This design was run with modified .lib files in place of the original ASAP7 PDK's. Gate delays, capacitances and power were changed (see the excerpt below), so these are not the results of the original ASAP7. The PDK's .lef, .gds and wire RC files are unchanged.

## src/rtl/apb_master.sv

```systemverilog
// apb_master: single-outstanding APB requester with a bounded wait-state timeout
module apb_master #(
  parameter int ADDR_W  = 8,
  parameter int DATA_W  = 8,
  parameter int TIMEOUT = 16
) (
  input  logic              Pclk,
  input  logic              Preset,
  input  logic              cmd_valid,
  output logic              cmd_ready,
  input  logic              cmd_write,
  input  logic [ADDR_W-1:0] cmd_addr,
  input  logic [DATA_W-1:0] cmd_wdata,
  output logic              rsp_valid,
  output logic [DATA_W-1:0] rsp_rdata,
  output logic              rsp_err,
  output logic              rsp_timeout,
  output logic              Psel,
  output logic              Penable,
  output logic              Pwrite,
  output logic [ADDR_W-1:0] Paddr,
  output logic [DATA_W-1:0] Pwdata,
  input  logic [DATA_W-1:0] Prdata,
  input  logic              Pready,
  input  logic              Pslverr
);
  typedef enum logic [1:0] {IDLE, SETUP, ACCESS} state_t;
  state_t state, state_n;
  logic [7:0] cnt;
  logic expire, done;
  always_comb begin
    expire    = cnt == 8'(TIMEOUT - 1);
    done      = state == ACCESS && (Pready || expire);
    state_n   = state == IDLE ? (cmd_valid ? SETUP : IDLE) :
                state == SETUP ? ACCESS : (done ? IDLE : ACCESS);
    cmd_ready = state == IDLE;
    Psel      = state != IDLE;
    Penable   = state == ACCESS;
  end
  always_ff @(posedge Pclk or negedge Preset)
    if (!Preset) state <= IDLE;
    else state <= state_n;
  // Pready wins over an expiring counter, so a response on the last allowed cycle still succeeds
  always_ff @(posedge Pclk or negedge Preset)
    if (!Preset) begin
      Pwrite      <= 1'b0;
      Paddr       <= '0;
      Pwdata      <= '0;
      cnt         <= '0;
      rsp_valid   <= 1'b0;
      rsp_rdata   <= '0;
      rsp_err     <= 1'b0;
      rsp_timeout <= 1'b0;
    end else begin
      if (state == IDLE && cmd_valid) begin
        Pwrite <= cmd_write;
        Paddr  <= cmd_addr;
        Pwdata <= cmd_wdata;
        cnt    <= '0;
      end else if (state == ACCESS && !Pready) cnt <= cnt + 8'd1;
      rsp_valid <= done;
      if (done) begin
        rsp_err     <= Pready ? Pslverr : 1'b1;
        rsp_timeout <= !Pready;
        rsp_rdata   <= (Pready && !Pwrite) ? Prdata : '0;
      end
    end
endmodule
```

## config.mk

```make
export PLATFORM = asap7
export DESIGN_NAME = apb_master
export DESIGN_NICKNAME = d
export VERILOG_FILES = /design/src/rtl/apb_master.sv
export SDC_FILE = /design/constraint.sdc
export NUM_CORES = 1
export LEC_CHECK = 0
export BC_NLDM_LIB_FILES = /design/modified/asap7sc7p5t_AO_RVT_FF_nldm_211120.lib /design/modified/asap7sc7p5t_INVBUF_RVT_FF_nldm_220122.lib /design/modified/asap7sc7p5t_OA_RVT_FF_nldm_211120.lib /design/modified/asap7sc7p5t_SIMPLE_RVT_FF_nldm_211120.lib /design/modified/asap7sc7p5t_SEQ_RVT_FF_nldm_220123.lib
export BUFFER_PORTS_ARGS = -buffer_cell BUFx2_ASAP7_75t_R
export CAP_MARGIN = 30
export CELL_PAD_IN_SITES_DETAIL_PLACEMENT = 0
export CELL_PAD_IN_SITES_GLOBAL_PLACEMENT = 2
export CORE_AREA = 1 1 10.4 10.6
export CORNER = BC
export DETAILED_ROUTE_END_ITERATION = 16
export DIE_AREA = 0 0 11.4 11.6
export PLACE_DENSITY = 0.79
export SLEW_MARGIN = 20
export SYNTH_ARGS = -nofsm -noshare
export SYNTH_HDL_FRONTEND = slang
export SYNTH_SLANG_ARGS = --single-unit
```

## constraint.sdc

```tcl
# times in ps, capacitances in fF
create_clock -name Pclk -period 180 [get_ports Pclk]
set_clock_uncertainty 20 [all_clocks]
set_input_delay 45 -clock Pclk [delete_from_list [all_inputs] [get_ports Pclk]]
set_output_delay 45 -clock Pclk [all_outputs]
set_load 5 [all_outputs]
```

## asap7_excerpts/config.mk

```make
# Some lines of asap7/config.mk
# A value set with ?= is a default, which the design's own settings replace.
export DONT_USE_CELLS          = *x1p*_ASAP7* *xp*_ASAP7*
export DONT_USE_CELLS          += SDF* ICG*
export PLACE_DENSITY ?= 0.60
export MIN_ROUTING_LAYER       ?= M2
export MIN_CLK_ROUTING_LAYER   ?= M4
export MAX_ROUTING_LAYER       ?= M7
```

## asap7_excerpts/tech.lef

```lef
# Some lines of asap7/lef/asap7_tech_1x_201209.lef
LAYER M1
  TYPE ROUTING ;
  DIRECTION VERTICAL ;
  PITCH 0.036 ;
  WIDTH 0.018 ;
END M1
LAYER M2
  TYPE ROUTING ;
  DIRECTION HORIZONTAL ;
  WIDTH 0.018 ;
  PITCH 0.045 0.036 ;
END M2
LAYER M3
  TYPE ROUTING ;
  DIRECTION VERTICAL ;
  PITCH 0.036 ;
  WIDTH 0.018 ;
END M3
LAYER M4
  TYPE ROUTING ;
  DIRECTION HORIZONTAL ;
  PITCH 0.048 ;
  WIDTH 0.024 ;
END M4
LAYER M5
  TYPE ROUTING ;
  DIRECTION VERTICAL ;
  PITCH 0.048 ;
  WIDTH 0.024 ;
END M5
LAYER M6
  TYPE ROUTING ;
  DIRECTION HORIZONTAL ;
  PITCH 0.064 ;
  WIDTH 0.032 ;
END M6
LAYER M7
  TYPE ROUTING ;
  DIRECTION VERTICAL ;
  PITCH 0.064 ;
  WIDTH 0.032 ;
  TYPE ROUTING ;
  DIRECTION VERTICAL ;
END M7
# Some lines of asap7/lef/asap7sc7p5t_28_R_1x_220121a.lef
SITE asap7sc7p5t
  CLASS CORE ;
  SIZE 0.054 BY 0.270 ;
END asap7sc7p5t
```

## asap7_excerpts/setRC.tcl

```tcl
# Some lines of asap7/setRC.tcl
# Resistance in kohm and capacitance in fF, per um of wire. Final timing uses extracted values instead.
set_layer_rc -layer M2 -resistance 4.62311E-02 -capacitance 1.84542E-01
set_layer_rc -layer M3 -resistance 3.63251E-02 -capacitance 1.53955E-01
set_layer_rc -layer M4 -resistance 2.03083E-02 -capacitance 1.89434E-01
set_layer_rc -layer M5 -resistance 1.93005E-02 -capacitance 1.71593E-01
set_layer_rc -layer M6 -resistance 1.18619E-02 -capacitance 1.76146E-01
set_layer_rc -layer M7 -resistance 1.25311E-02 -capacitance 1.47030E-01
set_wire_rc -signal -resistance 3.23151E-02 -capacitance 1.73323E-01
set_wire_rc -clock -resistance 5.13971E-02 -capacitance 1.44549E-01
```

## asap7_excerpts/modified/cells.lib

```liberty
/* Modified .lib (not the original ASAP7 values) */
/* An excerpt, not the whole library; the values are the modified ones that the flow read. It holds,
   for a selection of cell families, the type with the most total area after synthesis of the first
   run. It also covers part of the worst setup path after layout of the first run. Some of that
   path's arcs have their delay table, with only the index points near the path's slews and loads.
   The other tables are samples, cut to their first index points. All files have the units and
   conditions of the first. Everything else is left out. */
/* /design/modified/asap7sc7p5t_AO_RVT_FF_nldm_211120.lib (modified) */
library (asap7sc7p5t_AO_RVT_FF_nldm_211120) {
  delay_model : table_lookup;
  capacitive_load_unit (1,ff);
  leakage_power_unit : "1pW";
  time_unit : "1ps";
  voltage_unit : "1V";
  nom_voltage : 0.77;
  lu_table_template (delay_template_7x7_x1) {
    variable_1 : input_net_transition;
    variable_2 : total_output_net_capacitance;
  }
  cell (AO21x1_ASAP7_75t_R) {
    area : 0.08748;
    leakage_power () {
      value : 39.3672;
    }
    pin (Y) {
      direction : output;
      function : "(A1 * A2) + (B)";
      timing () {
        related_pin : "A1";
        timing_sense : positive_unate;
        timing_type : combinational;
        cell_rise (delay_template_7x7_x1) {
          index_1 ("5, 10, 20");
          index_2 ("0.72, 1.44, 2.88");
          values ( \
            "9.22912, 10.9317, 13.9813", \
            "9.88627, 11.5916, 14.6372", \
            "10.9743, 12.7109, 15.7888" \
          );
        }
      }
    }
    pin (A1) {
      direction : input;
      capacitance : 0.73781;
      rise_capacitance : 0.73781;
      fall_capacitance : 0.7278;
    }
    pin (A2) {
      direction : input;
      capacitance : 0.754666;
      rise_capacitance : 0.754666;
      fall_capacitance : 0.754461;
    }
    pin (B) {
      direction : input;
      capacitance : 0.755011;
      rise_capacitance : 0.745913;
      fall_capacitance : 0.755011;
    }
  }
}
/* /design/modified/asap7sc7p5t_INVBUF_RVT_FF_nldm_220122.lib (modified) */
library (asap7sc7p5t_INVBUF_RVT_FF_nldm_211120) {
  lu_table_template (delay_template_7x7_x1) {
    variable_1 : input_net_transition;
    variable_2 : total_output_net_capacitance;
  }
  power_lut_template (power_template_7x7_x1) {
    variable_1 : input_transition_time;
    variable_2 : total_output_net_capacitance;
  }
  cell (BUFx12f_ASAP7_75t_R) {
    area : 0.26244;
    leakage_power () {
      value : 240.056;
    }
    pin (Y) {
      direction : output;
      function : "A";
    }
    pin (A) {
      direction : input;
      capacitance : 3.66847;
      rise_capacitance : 3.66847;
      fall_capacitance : 3.66164;
    }
  }
  cell (BUFx2_ASAP7_75t_R) {
    area : 0.0729;
    pin (Y) {
      direction : output;
      function : "A";
      timing () {
        related_pin : "A";
        timing_sense : positive_unate;
        timing_type : combinational;
        cell_rise (delay_template_7x7_x1) {
          index_1 ("5, 10, 20");
          index_2 ("1.44, 2.88, 5.76");
          values ( \
            "9.11143, 10.7535, 13.6653", \
            "10.2062, 11.8441, 14.7577", \
            "12.1465, 13.7741, 16.6803" \
          );
        }
      }
    }
    pin (A) {
      direction : input;
      capacitance : 0.813629;
      rise_capacitance : 0.813629;
      fall_capacitance : 0.813155;
    }
  }
  cell (INVx1_ASAP7_75t_R) {
    area : 0.04374;
    leakage_power () {
      value : 20.8744;
    }
    pin (Y) {
      direction : output;
      function : "!A";
      timing () {
        related_pin : "A";
        timing_sense : negative_unate;
        timing_type : combinational;
        cell_rise (delay_template_7x7_x1) {
          index_1 ("10, 20");
          index_2 ("0.72, 1.44");
          values ( \
            "3.83558, 5.088", \
            "5.03808, 6.70167" \
          );
        }
      }
      internal_power () {
        related_pin : "A";
        rise_power (power_template_7x7_x1) {
          index_1 ("5, 10");
          index_2 ("0.72, 1.44");
          values ( \
            "0.193581, 0.199371", \
            "0.186386, 0.18987" \
          );
        }
      }
    }
    pin (A) {
      direction : input;
      capacitance : 0.854645;
      rise_capacitance : 0.854598;
      fall_capacitance : 0.854645;
    }
  }
}
/* /design/modified/asap7sc7p5t_OA_RVT_FF_nldm_211120.lib (modified) */
library (asap7sc7p5t_OA_RVT_FF_nldm_211120) {
  lu_table_template (delay_template_7x7_x1) {
    variable_1 : input_net_transition;
    variable_2 : total_output_net_capacitance;
  }
  cell (OAI21x1_ASAP7_75t_R) {
    area : 0.11664;
    leakage_power () {
      value : 76.0069;
    }
    pin (Y) {
      direction : output;
      function : "(!A1 * !A2) + (!B)";
      timing () {
        related_pin : "A1";
        timing_sense : negative_unate;
        timing_type : combinational;
        cell_rise (delay_template_7x7_x1) {
          index_1 ("5, 10, 20");
          index_2 ("0.72, 1.44, 2.88");
          values ( \
            "4.6507, 5.81942, 8.08067", \
            "5.56901, 6.71939, 8.98756", \
            "7.10156, 8.52445, 10.9541" \
          );
        }
      }
    }
    pin (A1) {
      direction : input;
      capacitance : 1.71011;
      rise_capacitance : 1.71011;
      fall_capacitance : 1.69039;
    }
    pin (A2) {
      direction : input;
      capacitance : 1.48891;
      rise_capacitance : 1.4871;
      fall_capacitance : 1.48891;
    }
    pin (B) {
      direction : input;
      capacitance : 1.90287;
      rise_capacitance : 1.90201;
      fall_capacitance : 1.90287;
    }
  }
}
/* /design/modified/asap7sc7p5t_SIMPLE_RVT_FF_nldm_211120.lib (modified) */
library (asap7sc7p5t_SIMPLE_RVT_FF_nldm_250407) {
  lu_table_template (delay_template_7x7) {
    variable_1 : input_net_transition;
    variable_2 : total_output_net_capacitance;
  }
  power_lut_template (power_template_7x7) {
    variable_1 : input_transition_time;
    variable_2 : total_output_net_capacitance;
  }
  cell (AND2x2_ASAP7_75t_R) {
    area : 0.08748;
    cell_leakage_power : 66.7143;
    leakage_power () {
      value : 66.7143;
    }
    pin (Y) {
      direction : output;
      function : "(A * B)";
      internal_power () {
        related_pin : "B";
        rise_power (power_template_7x7) {
          index_1 ("5, 10");
          index_2 ("1.44, 2.88");
          values ( \
            "0.537051, 0.554985", \
            "0.52893, 0.544606" \
          );
        }
      }
    }
    pin (A) {
      direction : input;
      capacitance : 0.72953;
      rise_capacitance : 0.72953;
      fall_capacitance : 0.714964;
    }
    pin (B) {
      direction : input;
      capacitance : 0.744344;
      rise_capacitance : 0.743219;
      fall_capacitance : 0.744344;
    }
  }
  cell (AND2x4_ASAP7_75t_R) {
    area : 0.1458;
    pin (Y) {
      direction : output;
      function : "(A * B)";
      timing () {
        related_pin : "A";
        timing_sense : positive_unate;
        timing_type : combinational;
        cell_fall (delay_template_7x7) {
          index_1 ("20, 40, 80");
          index_2 ("2.88, 5.76");
          values ( \
            "19.4664, 21.7185", \
            "24.629, 26.9842", \
            "31.9672, 34.5011" \
          );
        }
      }
    }
    pin (A) {
      direction : input;
      capacitance : 1.45549;
      rise_capacitance : 1.45549;
      fall_capacitance : 1.42633;
    }
    pin (B) {
      direction : input;
      capacitance : 1.40262;
      rise_capacitance : 1.40013;
      fall_capacitance : 1.40262;
    }
  }
  cell (NAND2x1_ASAP7_75t_R) {
    area : 0.08748;
    cell_leakage_power : 49.6555;
    leakage_power () {
      value : 49.6555;
    }
    pin (Y) {
      direction : output;
      function : "(!A) + (!B)";
      timing () {
        related_pin : "A";
        timing_sense : negative_unate;
        timing_type : combinational;
        cell_rise (delay_template_7x7) {
          index_1 ("5, 10");
          index_2 ("0.72, 1.44");
          values ( \
            "4.65296, 5.85432", \
            "5.63639, 6.84492" \
          );
        }
      }
    }
    pin (A) {
      direction : input;
      capacitance : 1.49978;
      rise_capacitance : 1.49978;
      fall_capacitance : 1.45298;
    }
    pin (B) {
      direction : input;
      capacitance : 1.50196;
      rise_capacitance : 1.49973;
      fall_capacitance : 1.50196;
    }
  }
  cell (NOR2x1_ASAP7_75t_R) {
    area : 0.08748;
    cell_leakage_power : 22.4777;
    leakage_power () {
      value : 22.4777;
    }
    pin (Y) {
      direction : output;
      function : "(!A * !B)";
      timing () {
        related_pin : "A";
        timing_sense : negative_unate;
        timing_type : combinational;
        cell_rise (delay_template_7x7) {
          index_1 ("5, 10, 20");
          index_2 ("0.72, 1.44, 2.88");
          values ( \
            "6.45256, 8.24906, 11.7628", \
            "7.61158, 9.46542, 12.9967", \
            "9.10477, 11.3151, 15.2389" \
          );
        }
      }
    }
    pin (A) {
      direction : input;
      capacitance : 1.49253;
      rise_capacitance : 1.44227;
      fall_capacitance : 1.49253;
    }
    pin (B) {
      direction : input;
      capacitance : 1.51274;
      rise_capacitance : 1.51274;
      fall_capacitance : 1.51006;
    }
  }
  cell (OR3x1_ASAP7_75t_R) {
    area : 0.08748;
    cell_leakage_power : 53.1489;
    leakage_power () {
      value : 53.1489;
    }
    pin (Y) {
      direction : output;
      function : "(A) + (B) + (C)";
      timing () {
        related_pin : "A";
        timing_sense : positive_unate;
        timing_type : combinational;
        cell_rise (delay_template_7x7) {
          index_1 ("5, 10");
          index_2 ("0.72, 1.44, 2.88");
          values ( \
            "5.29233, 6.39503, 8.46187", \
            "6.03787, 7.14196, 9.21278" \
          );
        }
      }
    }
    pin (A) {
      direction : input;
      capacitance : 0.817119;
      rise_capacitance : 0.817119;
      fall_capacitance : 0.815584;
    }
    pin (B) {
      direction : input;
      capacitance : 0.766484;
      rise_capacitance : 0.751825;
      fall_capacitance : 0.766484;
    }
    pin (C) {
      direction : input;
      capacitance : 0.807835;
      rise_capacitance : 0.791454;
      fall_capacitance : 0.807835;
    }
  }
  cell (TIEHIx1_ASAP7_75t_R) {
    area : 0.04374;
    cell_leakage_power : 0.570798;
    leakage_power () {
      value : 0.570798;
    }
    pin (H) {
      direction : output;
      function : "1";
    }
  }
  cell (XOR2x2_ASAP7_75t_R) {
    area : 0.16038;
    cell_leakage_power : 130.908;
    leakage_power () {
      value : 130.908;
    }
    pin (Y) {
      direction : output;
      function : "(A * !B) + (!A * B)";
      timing () {
        related_pin : "A";
        timing_sense : non_unate;
        timing_type : combinational;
        cell_rise (delay_template_7x7) {
          index_1 ("5, 10");
          index_2 ("1.44, 2.88");
          values ( \
            "16.6643, 18.5294", \
            "17.7229, 19.5909" \
          );
        }
      }
    }
    pin (A) {
      direction : input;
      capacitance : 1.05558;
      rise_capacitance : 0.973842;
      fall_capacitance : 1.05558;
    }
    pin (B) {
      direction : input;
      capacitance : 1.14664;
      rise_capacitance : 1.14664;
      fall_capacitance : 1.13971;
    }
  }
}
/* /design/modified/asap7sc7p5t_SEQ_RVT_FF_nldm_220123.lib (modified) */
library (asap7sc7p5t_SEQ_RVT_FF_nldm_220123) {
  lu_table_template (delay_template_7x7) {
    variable_1 : input_net_transition;
    variable_2 : total_output_net_capacitance;
  }
  power_lut_template (passive_power_template_7x1) {
    variable_1 : input_transition_time;
  }
  cell (DFFASRHQNx1_ASAP7_75t_R) {
    area : 0.37908;
    leakage_power () {
      value : 146.817;
    }
    pin (QN) {
      direction : output;
      function : "IQN";
      timing () {
        related_pin : "CLK";
        timing_sense : non_unate;
        timing_type : rising_edge;
        cell_fall (delay_template_7x7) {
          index_1 ("10, 20, 40");
          index_2 ("2.88, 5.76");
          values ( \
            "29.9426, 35.9134", \
            "31.6814, 37.6526", \
            "34.2468, 40.2227" \
          );
        }
      }
    }
    pin (CLK) {
      direction : input;
      capacitance : 0.69435;
      rise_capacitance : 0.69435;
      fall_capacitance : 0.694082;
      internal_power () {
        when : "(!D * !RESETN * !SETN * !QN)";
        rise_power (passive_power_template_7x1) {
          index_1 ("5, 10");
          values ( \
            "0.27429, 0.270321" \
          );
        }
      }
    }
    pin (D) {
      direction : input;
      capacitance : 0.860332;
      rise_capacitance : 0.860332;
      fall_capacitance : 0.856305;
    }
    pin (RESETN) {
      direction : input;
      capacitance : 1.10801;
      rise_capacitance : 1.10801;
      fall_capacitance : 1.10442;
    }
    pin (SETN) {
      direction : input;
      capacitance : 1.60695;
      rise_capacitance : 1.60371;
      fall_capacitance : 1.60695;
    }
    ff (IQN,IQNN) {
      clear : "!SETN";
      clocked_on : "CLK";
      next_state : "!D";
      preset : "!RESETN";
    }
  }
}
```

(results with the modified .lib)
After elaboration in Yosys (flattened, before gate mapping):

Index checks and enable logic that the tools add are counted.

* add/sub/neg operators: 1
* equal/unequal tests: 3
* mux-type cells: 8
* reduce and logical (&&, ||, !) cells: 10

Operators by type and width (count)
* $mux W8: 3
* $add A8 B1 Y8 const B: 1
* $eq A8 B4 Y1 const B: 1
* $mux W2: 3
* $logic_and A1 B1 Y1: 4
* $reduce_bool A2 Y1: 2
* $eq A2 B1 Y1 const B: 1
* $eq A2 B2 Y1 const B: 1
* $logic_not A1 Y1: 2
* $logic_not A2 Y1: 1
* $mux W1: 2
* $logic_or A1 B1 Y1: 1

* bits in registers: 38
* input port bits: 30

Longest topological paths before layout:

Gate-level depths: netlist of the first run.

* depth in word-level cells: 6
* mapped depth: 6
* mapped depth without buffers: 5

Least setup slack after synthesis of the first run:

No wires, ideal clock.

* path kind: reg2reg
* from: register cnt[2]
* to: register cnt[5]
* setup time: 9.0 ps
* data arrival time: 112.8 ps
* required time: 151.0 ps
* setup slack: 38.2 ps
* cell stages (with the launch flop): 6
* buffers on the path: 1
* clock period less this slack: 141.8 ps
* path through: DFFASRHQNx1 OR4x2 OR5x1 BUFx6f XOR2x2 AND2x4

* word-level cells in the longest chain between the ends: 3

RTL lines
* start, declared: line 29 `logic [7:0] cnt;`
* start signal, assigned: line 60 `end else if (state == ACCESS && !Pready) cnt <= cnt + 8'd1;`
* $add A8 B1 Y8: line 60
* $mux W8: line 60
* $mux W8: line 55 `if (state == IDLE && cmd_valid) begin`

No other way between the ends. The select of a mux whose other input is x is not followed.
A chain may end at the register's enable or synchronous reset.

Worst setup path in the final report of the first run:

* from: register state[1]
* to: output Psel

* word-level cells in the longest chain between the ends: 1

RTL lines
* start, declared: line 28 `state_t state, state_n;`
* start signal, assigned: line 42 `else state <= state_n;`
* $reduce_bool A2 Y1: line 37 `Psel = state != IDLE;`
* end, declared: line 18 `output logic Psel,`

No other way between the ends.

Use of the excerpt's cells after synthesis of the first run:

Instances and area
* DFFASRHQNx1: count 38, total area 14.405 um^2
* AND2x2: count 23, total area 2.012 um^2
* INVx1: count 35, total area 1.531 um^2
* AO21x1: count 16, total area 1.400 um^2
* OAI21x1: count 5, total area 0.583 um^2
* OR3x1: count 5, total area 0.437 um^2
* XOR2x2: count 2, total area 0.321 um^2
* AND2x4: count 2, total area 0.292 um^2
* BUFx12f: count 1, total area 0.262 um^2
* NAND2x1: count 3, total area 0.262 um^2
* BUFx2: count 3, total area 0.219 um^2
* NOR2x1: count 1, total area 0.087 um^2
* TIEHIx1: count 1, total area 0.044 um^2
* types not in the excerpt (14): count 32, total area 3.878 um^2
* total: count 167, total area 25.734 um^2

Cell delays on the worst setup path of the routed design of the first run:

Extracted parasitics: loads include the wires, and delays are computed at the effective capacitance, not at the whole load.

* path kind: reg2out
* clock arrival at the launching flip-flop: 29.0 ps

Arc by arc
* DFFASRHQNx1: pins CLK to QN, edges rise to fall, wire delay to the input 0.0 ps, input slew 21.3 ps, fanout 5, load 5.19 fF, cell delay 36.4 ps
* AND2x4: pins A to Y, edges fall to fall, wire delay to the input 0.3 ps, input slew 24.9 ps, fanout 3, load 5.23 fF, cell delay 22.4 ps
* INVx1: pins A to Y, edges fall to rise, wire delay to the input 0.4 ps, input slew 10.9 ps, fanout 1, load 0.83 fF, cell delay 4.1 ps
* BUFx2: pins A to Y, edges rise to rise, wire delay to the input 0.0 ps, input slew 4.8 ps, fanout 1, load 5.15 fF, cell delay 12.8 ps

* data arrival time: 105.9 ps
* required time: 115.0 ps
* setup slack: 9.1 ps

(results with the modified .lib)
==> summary.md, run 1 <==
| Metric | Value |
|---|---|
| Status | finished, final reports clean |
| Total track usage | under 10% |
| Area leader, netlist | DFFASRHQNx1 |
| Endpoints failing hold | 0 |
| Initial Utilization | about 30% |
| Core area | slightly below 90 um^2 |
| Post-route cell area | 34.0 um^2 |
| Via Count | roughly 1800 |
| Fin cells | ~340 |
| Most common cell in the synthesized netlist | DFFASRHQNx1 |
| Flop-to-flop setup slack | ~27 ps |
| VDD IR max | between 6000 and 7000 uV |
| Clock root buffer | BUFx2 |
| Cts bufs inserted | 5 |
| I/O pin count | between 60 and 70 |
| Syn-to-layout area delta | 32.1% |
| Netlist cell types | 27 |
| Worst-Skew Late Latency | about 29 ps |
| CTS tree | built |
| Syn avg cell area | around 0.15 um^2 |
| Top achievable clock speed | 5850 MHz |
| Worst-path fanout max | 5 |
| Nets@finish | about 300 |
| Die area | approximately 130 um^2 |
| Clock slew at reported path FFs | around 21 ps |
| Crit end category | output port |
| Synth Warn # | 1 |
| GP Congestion | 0.518 |
| Vias in the first global route | approximately 1800 |
| End-of-flow core utilization | between 30% and 40% |
| Final HPWL DP | approximately 370 um |
| Post-CTS Setup Bufs | 0 |
| Die Wd | 11.4 um |
| CTS Hold Bufs | 0 |
| Final setup viols | 0 |
| Clk sinks | 38 |
| Maximum capacitance violations | 0 |
| Final max-slew violation count | 0 |
| Buffers on Ports | 60 |
| Pre-antenna DRT Iters | 4 |
| Routed WL per cell | around 1.5 um |
| Worst r2r dst | Pwdata[3] |
| Worst reg-to-reg path cell count | 5 |
| Ys flop type | DFFASRHQNx1 |
| Critical path required time | about 120 ps |
| Placed Instances | approximately 330 |
| Sequential element share of the synthesized area | ~56% |
| Hold Crit Start | cmd_addr[5] |
| Tcrit/Tclk final | a little over nine tenths |
| N_diodes | 0 |
| R2r startpoint | state[1] |
| Total grt overflow | 0 |
| DRC | 0 |
| Startpoint Class | register |
| Worst endpoint data arrival time | ~110 ps |
| P per Cell Area | approximately 38000 nW/um^2 |
| Area fraction in compound gates after synthesis | between 10% and 20% |
| CP Class | register to output port |
| Share of cells above drive strength 1 | between 40% and 50% |
| HP Class | primary input to register |
| Largest family of logic cells by synthesized area | simple AND/OR/NAND/NOR gates |
| First-pass GRT wire length | about 830 um |
| Largest net degree at the start of global routing | 21 |
| Post_cts resized | 0 |
| Final WL | 497 um |
| Post-DRT Antenna Nets | 0 |
| Clock power frac | 16.4% |
| Drt via density | between 5 and 6 |
| Ranking of synthesized cells by area | DFFASRHQNx1, AND2x2, INVx1 |
| Max clock buf depth | 2 |
| Seq pwr share | between 30 and 40% |
| Adder-cell share of the synthesized area | 0% |
| Slew HR | 79.1% |
| H-Tree Depth | 2 |
| FFs w/ async S/R, synth | 100% |
| Post-route setup TNS | 0 ps |
| RSZ-0062 raised after global routing | false |
| Tmin final | between 150 and 200 ps |
| # rows | 35 |
| Syn Inst Count | 167 |
| Flip-flop and latch count after synthesis | 38 |
| XOR/XNOR Fraction of Synth Area | approximately 1.2% |
| Sw Pwr | ~0.00056 W |
| Hold EP | Paddr[5] |
| Synth cell count leaders | DFFASRHQNx1, INVx1, AND2x2 |
| Initial drt markers | 51 |
| Internal | just over 0.0007 W |
| Leak Pwr | between 9 and 10 nW |
| Placed Area | about 33 um^2 |
| Hold Path Depth | 2 |
| Area share of and/or/nand/nor cells after synthesis | about a fifth |
| Switching Fraction | 43.4% |
| Syn Std Cell Area | between 20 and 30 um^2 |
| Die Span Y | 11.6 um |
| Combinational share of power | 52.8% |
| Area share of the largest cell type after synthesis | a little under three fifths |
| Slew @ Worst Pin | about 67 ps |
[layout by cell type (no fill, tap or decap), drive strengths merged, types with 5 or more instances in the layout]
| cell type | count |
|---|---|
| OAI21 | 5 |
| AO21 | 16 |
| INV | 36 |
| OR3 | 5 |
| AO221 | 8 |
| BUF | 69 |
| TIEHI | 38 |
| AND3 | 7 |
| DFFASRHQN | 38 |
| AND2 | 25 |
[cell type report]
type / instances / area, um^2
inverters: 36 / 1.62
well taps: 70 / 2.04
clock buffers: 6 / 0.539
tie cells: 38 / 1.66
flip-flops and latches: 38 / 14.4
multi-input cells: 87 / 9.04
fillers: 472 / 54.3
repair buffers: 63 / 4.69
[worst max path at each step]
stage / start / end / slack (ps) / cells past startpoint
2_1_floorplan: cnt[2] / cnt[5] / 38 / 5
3_3_place_gp: Pready / cnt[5] / 31 / 4
3_5_place_dp: Pready / cnt[5] / 30 / 4
4_1_cts: state[1] / Penable / 9 / 4
5_1_grt: state[1] / Penable / 4 / 4
6_report: state[1] / Psel / 9 / 3
[state kept, by name (all words and copies together) (netlist names)]
name         cells
rsp_timeout      1
Pwdata           8
rsp_err          1
Pwrite           1
cnt              8
rsp_valid        1
Paddr            8
rsp_rdata        8
state            2
[critical path: stages, from the launching register on]
cell         delay, ps
DFFASRHQNx1         36
AND2x4              22
INVx1                4
BUFx2               13
[metal layers]
metal	wire, um	vias up	global-route usage (%)	part of all wire (%)
M7	0	-	0	0
M6	0	0	0	0
M5	25	0	1.71	5.0
M4	56	27	2.66	11
M3	211	113	8.40	42
M2	204	957	11.0	41
M1	-	697	-	-
[per-stage QoR]
step | hold slack [ps] | worst slack (ps) | total power [W]
detailed placement | 6.67 | 29.9 | 0.00108
floorplan | 5.64 | 38.2 | 0.000883
finish | 3.43 | 9.12 | 0.00128
global route | 1.30 | 3.62 | 0.00133
CTS | 2.70 | 8.52 | 0.00129
global placement | 6.88 | 30.6 | 0.00108
[kinds of logic (layout without fill, tap and decap cells)]
group	after synthesis	count (layout)
and+or+nand+nor	50	50
buffers and inverters	41	105
DFF	38	38
AOI/OAI and AO/OA	35	35
xor gates and xnor gates	2	2
other	1	38
[power by group through the flow]
stage / Sequential (W) / Combinational (W) / Clock [W]
6_report: 0.000395 / 0.000676 / 0.000210
5_1_grt: 0.000400 / 0.000703 / 0.000225
4_1_cts: 0.000395 / 0.000682 / 0.000216
3_3_place_gp: 0.000401 / 0.000679 / 0
2_1_floorplan: 0.000396 / 0.000487 / 0
3_5_place_dp: 0.000402 / 0.000680 / 0
No activity file was read; power rests on OpenSTA's default activity.
==> inputs of run 2 (changes only) <==
CORE_AREA = 1 1 9.8 10   (was 1 1 10.4 10.6)
DIE_AREA = 0 0 10.8 11   (was 0 0 11.4 11.6)
PLACE_DENSITY = 0.87   (was 0.79)
(results with the modified .lib)
==> summary.md, run 2 (synthesis results as in run 1) <==
| Metric | Value |
|---|---|
| Total grt overflow | 0 (unchanged) |
| CTS Hold Bufs | 0 (unchanged) |
| Slew HR | 78.2% (-0.95 points) |
| H-Tree Depth | 2 (unchanged) |
| FF+latch area | 14.4 um^2 (unchanged) |
| Die area | 119 um^2 (-10%) |
| Worst r2r dst | Pwdata[4] |
| Clock root buffer | BUFx2 |
| # fillers | 419 (-11%) |
| DRC | 0 (unchanged) |
| Initial drt markers | 48 (-5.9%) |
| Die Span Y | 11 um (-5.2%) |
| Syn-to-layout area delta | 32.9% |
| HP Class | primary input to async pin |
| Slew @ Worst Pin | 69.8 ps (+3.02 ps) |
| Core area | 77.9 um^2 (-12%) |
| # rows | 33 (-5.7%) |
| Worst reg-to-reg path cell count | 5 (unchanged) |
| Endpoints failing hold | 0 (unchanged) |
| Multi-input gate area | 9.04 um^2 (unchanged) |
| Status | finished, final reports clean |
| I/O pin count | 61 (unchanged) |
| VDD IR max | 7100 uV (+14%) |
| Max clock buf depth | 2 (unchanged) |
| Crit end category | output port |
| Worst endpoint data arrival time | 107 ps (about the same) |
| Routed WL per cell | 1.46 um (-1.0%) |
| Tmin final | 172 ps (+1.15 ps) |
| Nets@finish | 299 (unchanged) |
| Buffers on Ports | 60 (unchanged) |
| Tcrit/Tclk final | 95.6% (+0.64 points) |
| Worst-Skew Late Latency | 30 ps (about the same) |
| Via Count | 1794 (unchanged) |
| Total track usage | 5.22% (+0.42 points) |
| Most frequent cells in the layout | BUFx2, DFFASRHQNx1, TIEHIx1 |
| Final max-slew violation count | 0 (unchanged) |
| Post_cts resized | 0 (unchanged) |
| Share of cells above drive strength 1 | 41.9% (+0.43 points) |
| Maximum capacitance violations | 0 (unchanged) |
| P per Cell Area | 39500 nW/um^2 (+4.9%) |
| GP Congestion | 0.516 (-0.42%) |
| Initial Utilization | 33.0% (+3.9 points) |
| Final HPWL DP | 368 um (-0.27%) |
| CTS tree | built |
| N_diodes | 0 (unchanged) |
| WHS | 2.82 ps (-0.609 ps) |
| Startpoint Class | register |
| Critical path required time | 115 ps (about the same) |
| Top achievable clock speed | 5810 MHz (-0.67%) |
| Die Wd | 10.8 um (-5.3%) |
| Origin of the worst setup path | state[1] |
| CP Class | register to output port |
| Clock slew at reported path FFs | 23 ps (+2 ps) |
| R2r startpoint | state[1] |
| Post-CTS Setup Bufs | 0 (unchanged) |
| Drt via density | 5.34 (+0.60%) |
| Final setup viols | 0 (unchanged) |
| Post-DRT Antenna Nets | 0 (unchanged) |
| Most common cell after layout, fill and taps aside | BUFx2 |
| Vias in the first global route | 1751 (-3.3%) |
| RSZ-0062 raised after global routing | false |
| Leak Pwr | 9.93 nW (+1.3%) |
| Largest net degree at the start of global routing | 21 (unchanged) |
| Cts bufs inserted | 5 (unchanged) |
| Flop-to-flop setup slack | 26 ps (about the same) |
| Post-route setup TNS | 0 ps (unchanged) |
| Clk sinks | 38 (unchanged) |
| Pre-antenna DRT Iters | 4 (unchanged) |
| First-pass GRT wire length | 788 um (-5.2%) |
| Worst-path fanout max | 5 (unchanged) |
| Final WL | 489 um (-1.6%) |
[run 2: where the power goes]
part / internal, W / switching (W)
sequential: 0.000341 / 0.0000515
clock: 0.000147 / 0.000133
combinational: 0.000297 / 0.000380
total: 0.000785 / 0.000565
[run 2: worst max-delay path, cell delays in order (launching register included)]
cell and delay [ps]:
DFFASRHQNx1 36, AND2x4 22, INVx1 4, BUFx2 13
[run 2: worst max path at each step]
stage / end / cells past startpoint / slack, ps
CTS: Psel / 3 / 7
finish: Psel / 3 / 8
floorplan: cnt[5] / 5 / 38
detailed placement: cnt[5] / 4 / 30
global placement: cnt[5] / 4 / 31
global route: Penable / 4 / 3
[run 2: cell type report]
| class | instances | share of cell area, % |
|---|---|---|
| multi-input cells | 87 | 26.4 |
| inverters | 36 | 4.73 |
| repair buffers | 63 | 13.7 |
| flip-flops and latches | 38 | 42.1 |
| clock buffers | 8 | 2.47 |
| tie cells | 38 | 4.86 |
| well taps | 66 | 5.63 |
[run 2: per-layer routing]
metal | vias to the layer above | GRT usage [%] | wire length [um]
M6 | 0 | 0 | 0
M2 | 961 | 11.3 | 185
M7 | - | 0 | 0
M4 | 32 | 3.08 | 58
M5 | 0 | 1.78 | 20
M3 | 102 | 9.70 | 225
M1 | 699 | - | -
[run 2: through the flow]
| stage | worst slack [ps] | instances | total power [W] | area, um^2 | util [%] |
|---|---|---|---|---|---|
| after CTS | 7.24 | 336 | 0.00136 | 34.2 | 43.9 |
| after global routing | 3.28 | 336 | 0.00139 | 34.2 | 43.9 |
| after detailed placement | 29.7 | 328 | 0.00108 | 33.3 | 42.8 |
| final | 7.97 | 336 | 0.00135 | 34.2 | 43.9 |
| after floorplan | 38.2 | 204 | 0.000883 | 27.4 | - |
| after global placement | 30.8 | 328 | 0.00108 | 33.3 | 42.8 |
==> inputs of run 3 (changes only) <==
--- a/constraint.sdc
+++ b/constraint.sdc
@@ -4,3 +4,3 @@
 set_input_delay 45 -clock Pclk [delete_from_list [all_inputs] [get_ports Pclk]]
 set_output_delay 45 -clock Pclk [all_outputs]
-set_load 5 [all_outputs]
+set_load 10 [all_outputs]
(results with the modified .lib)
==> summary.md, run 3 (synthesis results as in run 1) <==
| Metric | Value |
|---|---|
| First-pass GRT wire length | 788 um (unchanged) |
| N_diodes | 0 (unchanged) |
| Sw Pwr | 0.000743 W (+32%) |
| Vias in the first global route | 1751 (unchanged) |
| Buf/Inv on CP | 3 (+1) |
| Routed WL per cell | 1.45 um (about the same) |
| Fin cells | 337 (+0.30%) |
| CP Capture Point | Penable |
| CTS tree | built |
| Tcrit/Tclk final | 95.8% (+0.27 points) |
| H-Tree Depth | 2 (unchanged) |
| Origin of the worst setup path | state[1] |
| Core area | 77.9 um^2 (unchanged) |
| Crit end category | output port |
| Status | finished, final reports clean |
| WL M3 | 225 um (unchanged) |
| Initial Utilization | 33.0% (unchanged) |
| CP Class | register to output port |
| Endpoints failing hold | 0 (unchanged) |
| Post-DRT Antenna Nets | 0 (unchanged) |
| # rows | 33 (unchanged) |
| Wire length on M2 | 183 um (-1.1%) |
| Die Wd | 10.8 um (unchanged) |
| Total grt overflow | 0 (unchanged) |
| Critical path required time | 115 ps (about the same) |
| Most frequent cells in the layout | BUFx2, DFFASRHQNx1, TIEHIx1 |
| Via Count | 1796 (+0.11%) |
| Worst-path fanout max | 3 (-2) |
| Most common cell after layout, fill and taps aside | BUFx2 |
| Final setup viols | 0 (unchanged) |
| WP depth | 4 (+1) |
| Clock slew at reported path FFs | 23 ps (about the same) |
| Slew HR | 78.3% (+0.11 points) |
| Worst reg-to-reg path cell count | 5 (unchanged) |
| P per Cell Area | 44800 nW/um^2 (+13%) |
| Combinational share of power | 56.2% (+6.0 points) |
| RSZ-0062 raised after global routing | false |
| VDD IR max | 8950 uV (+26%) |
| Cts bufs inserted | 5 (unchanged) |
| End-of-flow core utilization | 44.0% (+0.11 points) |
| CTS Hold Bufs | 0 (unchanged) |
| WHS | 2.92 ps (+0.0962 ps) |
| DRC | 0 (unchanged) |
| Worst endpoint data arrival time | 108 ps (about the same) |
| Tmin final | 173 ps (+0.485 ps) |
| Clk sinks | 38 (unchanged) |
| Clock root buffer | BUFx2 |
| Worst r2r dst | Pwdata[4] |
| Syn-to-layout area delta | 33.2% |
| Final max-slew violation count | 0 (unchanged) |
| Initial drt markers | 45 (-6.3%) |
| Slew @ Worst Pin | 69.5 ps (-0.346 ps) |
| Family with the most delay on the worst path | buffers and inverters |
| Largest net degree at the start of global routing | 21 (unchanged) |
| Worst-Skew Late Latency | 30 ps (about the same) |
| Max incr delay on CP | 33 ps (-3 ps) |
| Clock power frac | 18.3% (-2.5 points) |
| Drt via density | 5.33 (-0.19%) |
| Flop-to-flop setup slack | 31 ps (+5 ps) |
| Top achievable clock speed | 5800 MHz (-0.28%) |
| Total track usage | 5.22% (unchanged) |
| Slowest-stage cell, CP | DFFASRHQNx1 |
| Buffers on Ports | 60 (unchanged) |
| Most common cell on crit path | INVx1 |
| Die Span Y | 11 um (unchanged) |
| Switching Fraction | 48.4% (+6.6 points) |
| Share of cells above drive strength 1 | 42.1% (+0.21 points) |
| HP Class | primary input to async pin |
| I/O pin count | 61 (unchanged) |
| Max clock buf depth | 2 (unchanged) |
| R2r startpoint | state[1] |
| Crit-path cells | INVx1, NAND2x1, INVx1, BUFx2 |
| Post-route setup TNS | 0 ps (unchanged) |
| Final WL | 490 um (+0.20%) |
| Maximum capacitance violations | 0 (unchanged) |
| Nets@finish | 300 (+0.33%) |
| Seq pwr share | 25.5% (-3.6 points) |
| Internal | 0.000791 W (+0.74%) |
| DR WL M4 | 60 um (+3.4%) |
| Final HPWL DP | 368 um (unchanged) |
| Placed Instances | 328 (unchanged) |
| Startpoint Class | register |
| GP Congestion | 0.516 (unchanged) |
| Die area | 119 um^2 (unchanged) |
| Leak Pwr | 9.96 nW (+0.35%) |
| Pre-antenna DRT Iters | 4 (unchanged) |
run 3: changes by cell type in the layout (fill, tap and decap cells not counted):
| cell | before | now |
|---|---|---|
| BUFx3 | 2 | 3 |
run 3: cell type report:
| class | instances | area [um^2] |
|---|---|---|
| clock buffer | 8 | 0.846 |
| fill | 418 | 43.7 |
| inverter | 36 | 1.62 |
| multi-input combinational | 87 | 9.04 |
| sequential | 38 | 14.4 |
| tap | 66 | 1.92 |
| tie | 38 | 1.66 |
| timing repair buffer | 64 | 4.78 |
run 3: timing repair:
item                                    in CTS  in global routing
setup buffers                                0                  1
gates resized for setup                      0                  0
endpoints found under the setup margin       0                  2
run 3: worst register-to-register path: stages, from the launching register on:
cell,delay [ps]
DFFASRHQNx1,33
AND2x4,21
NAND2x2,19
INVx4,19
AND2x2,21
AO21x1,12
run 3: worst min-delay path by stage:
stage / start / to / cells after the start
after floorplan: rsp_timeout / rsp_timeout / 1
after global placement: rsp_timeout / rsp_timeout / 1
after detailed placement: rsp_timeout / rsp_timeout / 1
after CTS: cmd_addr[2] / Paddr[2] / 2
after global routing: cmd_addr[2] / Paddr[2] / 2
final: Preset / rsp_valid / 1
run 3: metrics by stage:
step / total power [W] / setup WS [ps] / cell area (um^2)
2_1_floorplan: 0.00106 / 35.8 / 27.4
3_3_place_gp: 0.00126 / 30.8 / 33.3
3_5_place_dp: 0.00126 / 29.7 / 33.3
4_1_cts: 0.00154 / 2.30 / 34.2
5_1_grt: 0.00158 / 2.56 / 34.3
6_report: 0.00153 / 7.48 / 34.3
run 3: power by group through the flow:
| stage | Sequential (W) | Combinational (W) | Clock (W) |
|---|---|---|---|
| 3_5_place_dp | 0.000401 | 0.000861 | 0 |
| 4_1_cts | 0.000394 | 0.000863 | 0.000285 |
| 6_report | 0.000392 | 0.000862 | 0.000280 |
| 2_1_floorplan | 0.000396 | 0.000665 | 0 |
| 5_1_grt | 0.000397 | 0.000888 | 0.000294 |
| 3_3_place_gp | 0.000401 | 0.000858 | 0 |
run 3: per-layer routing:
layer,vias to the layer above,track usage (%),share of wire (%)
M5,0,1.78,4.1
M7,-,0,0
M2,959,11.3,37
M3,104,9.70,46
M6,0,0,0
M4,32,3.08,12
M1,701,-,-
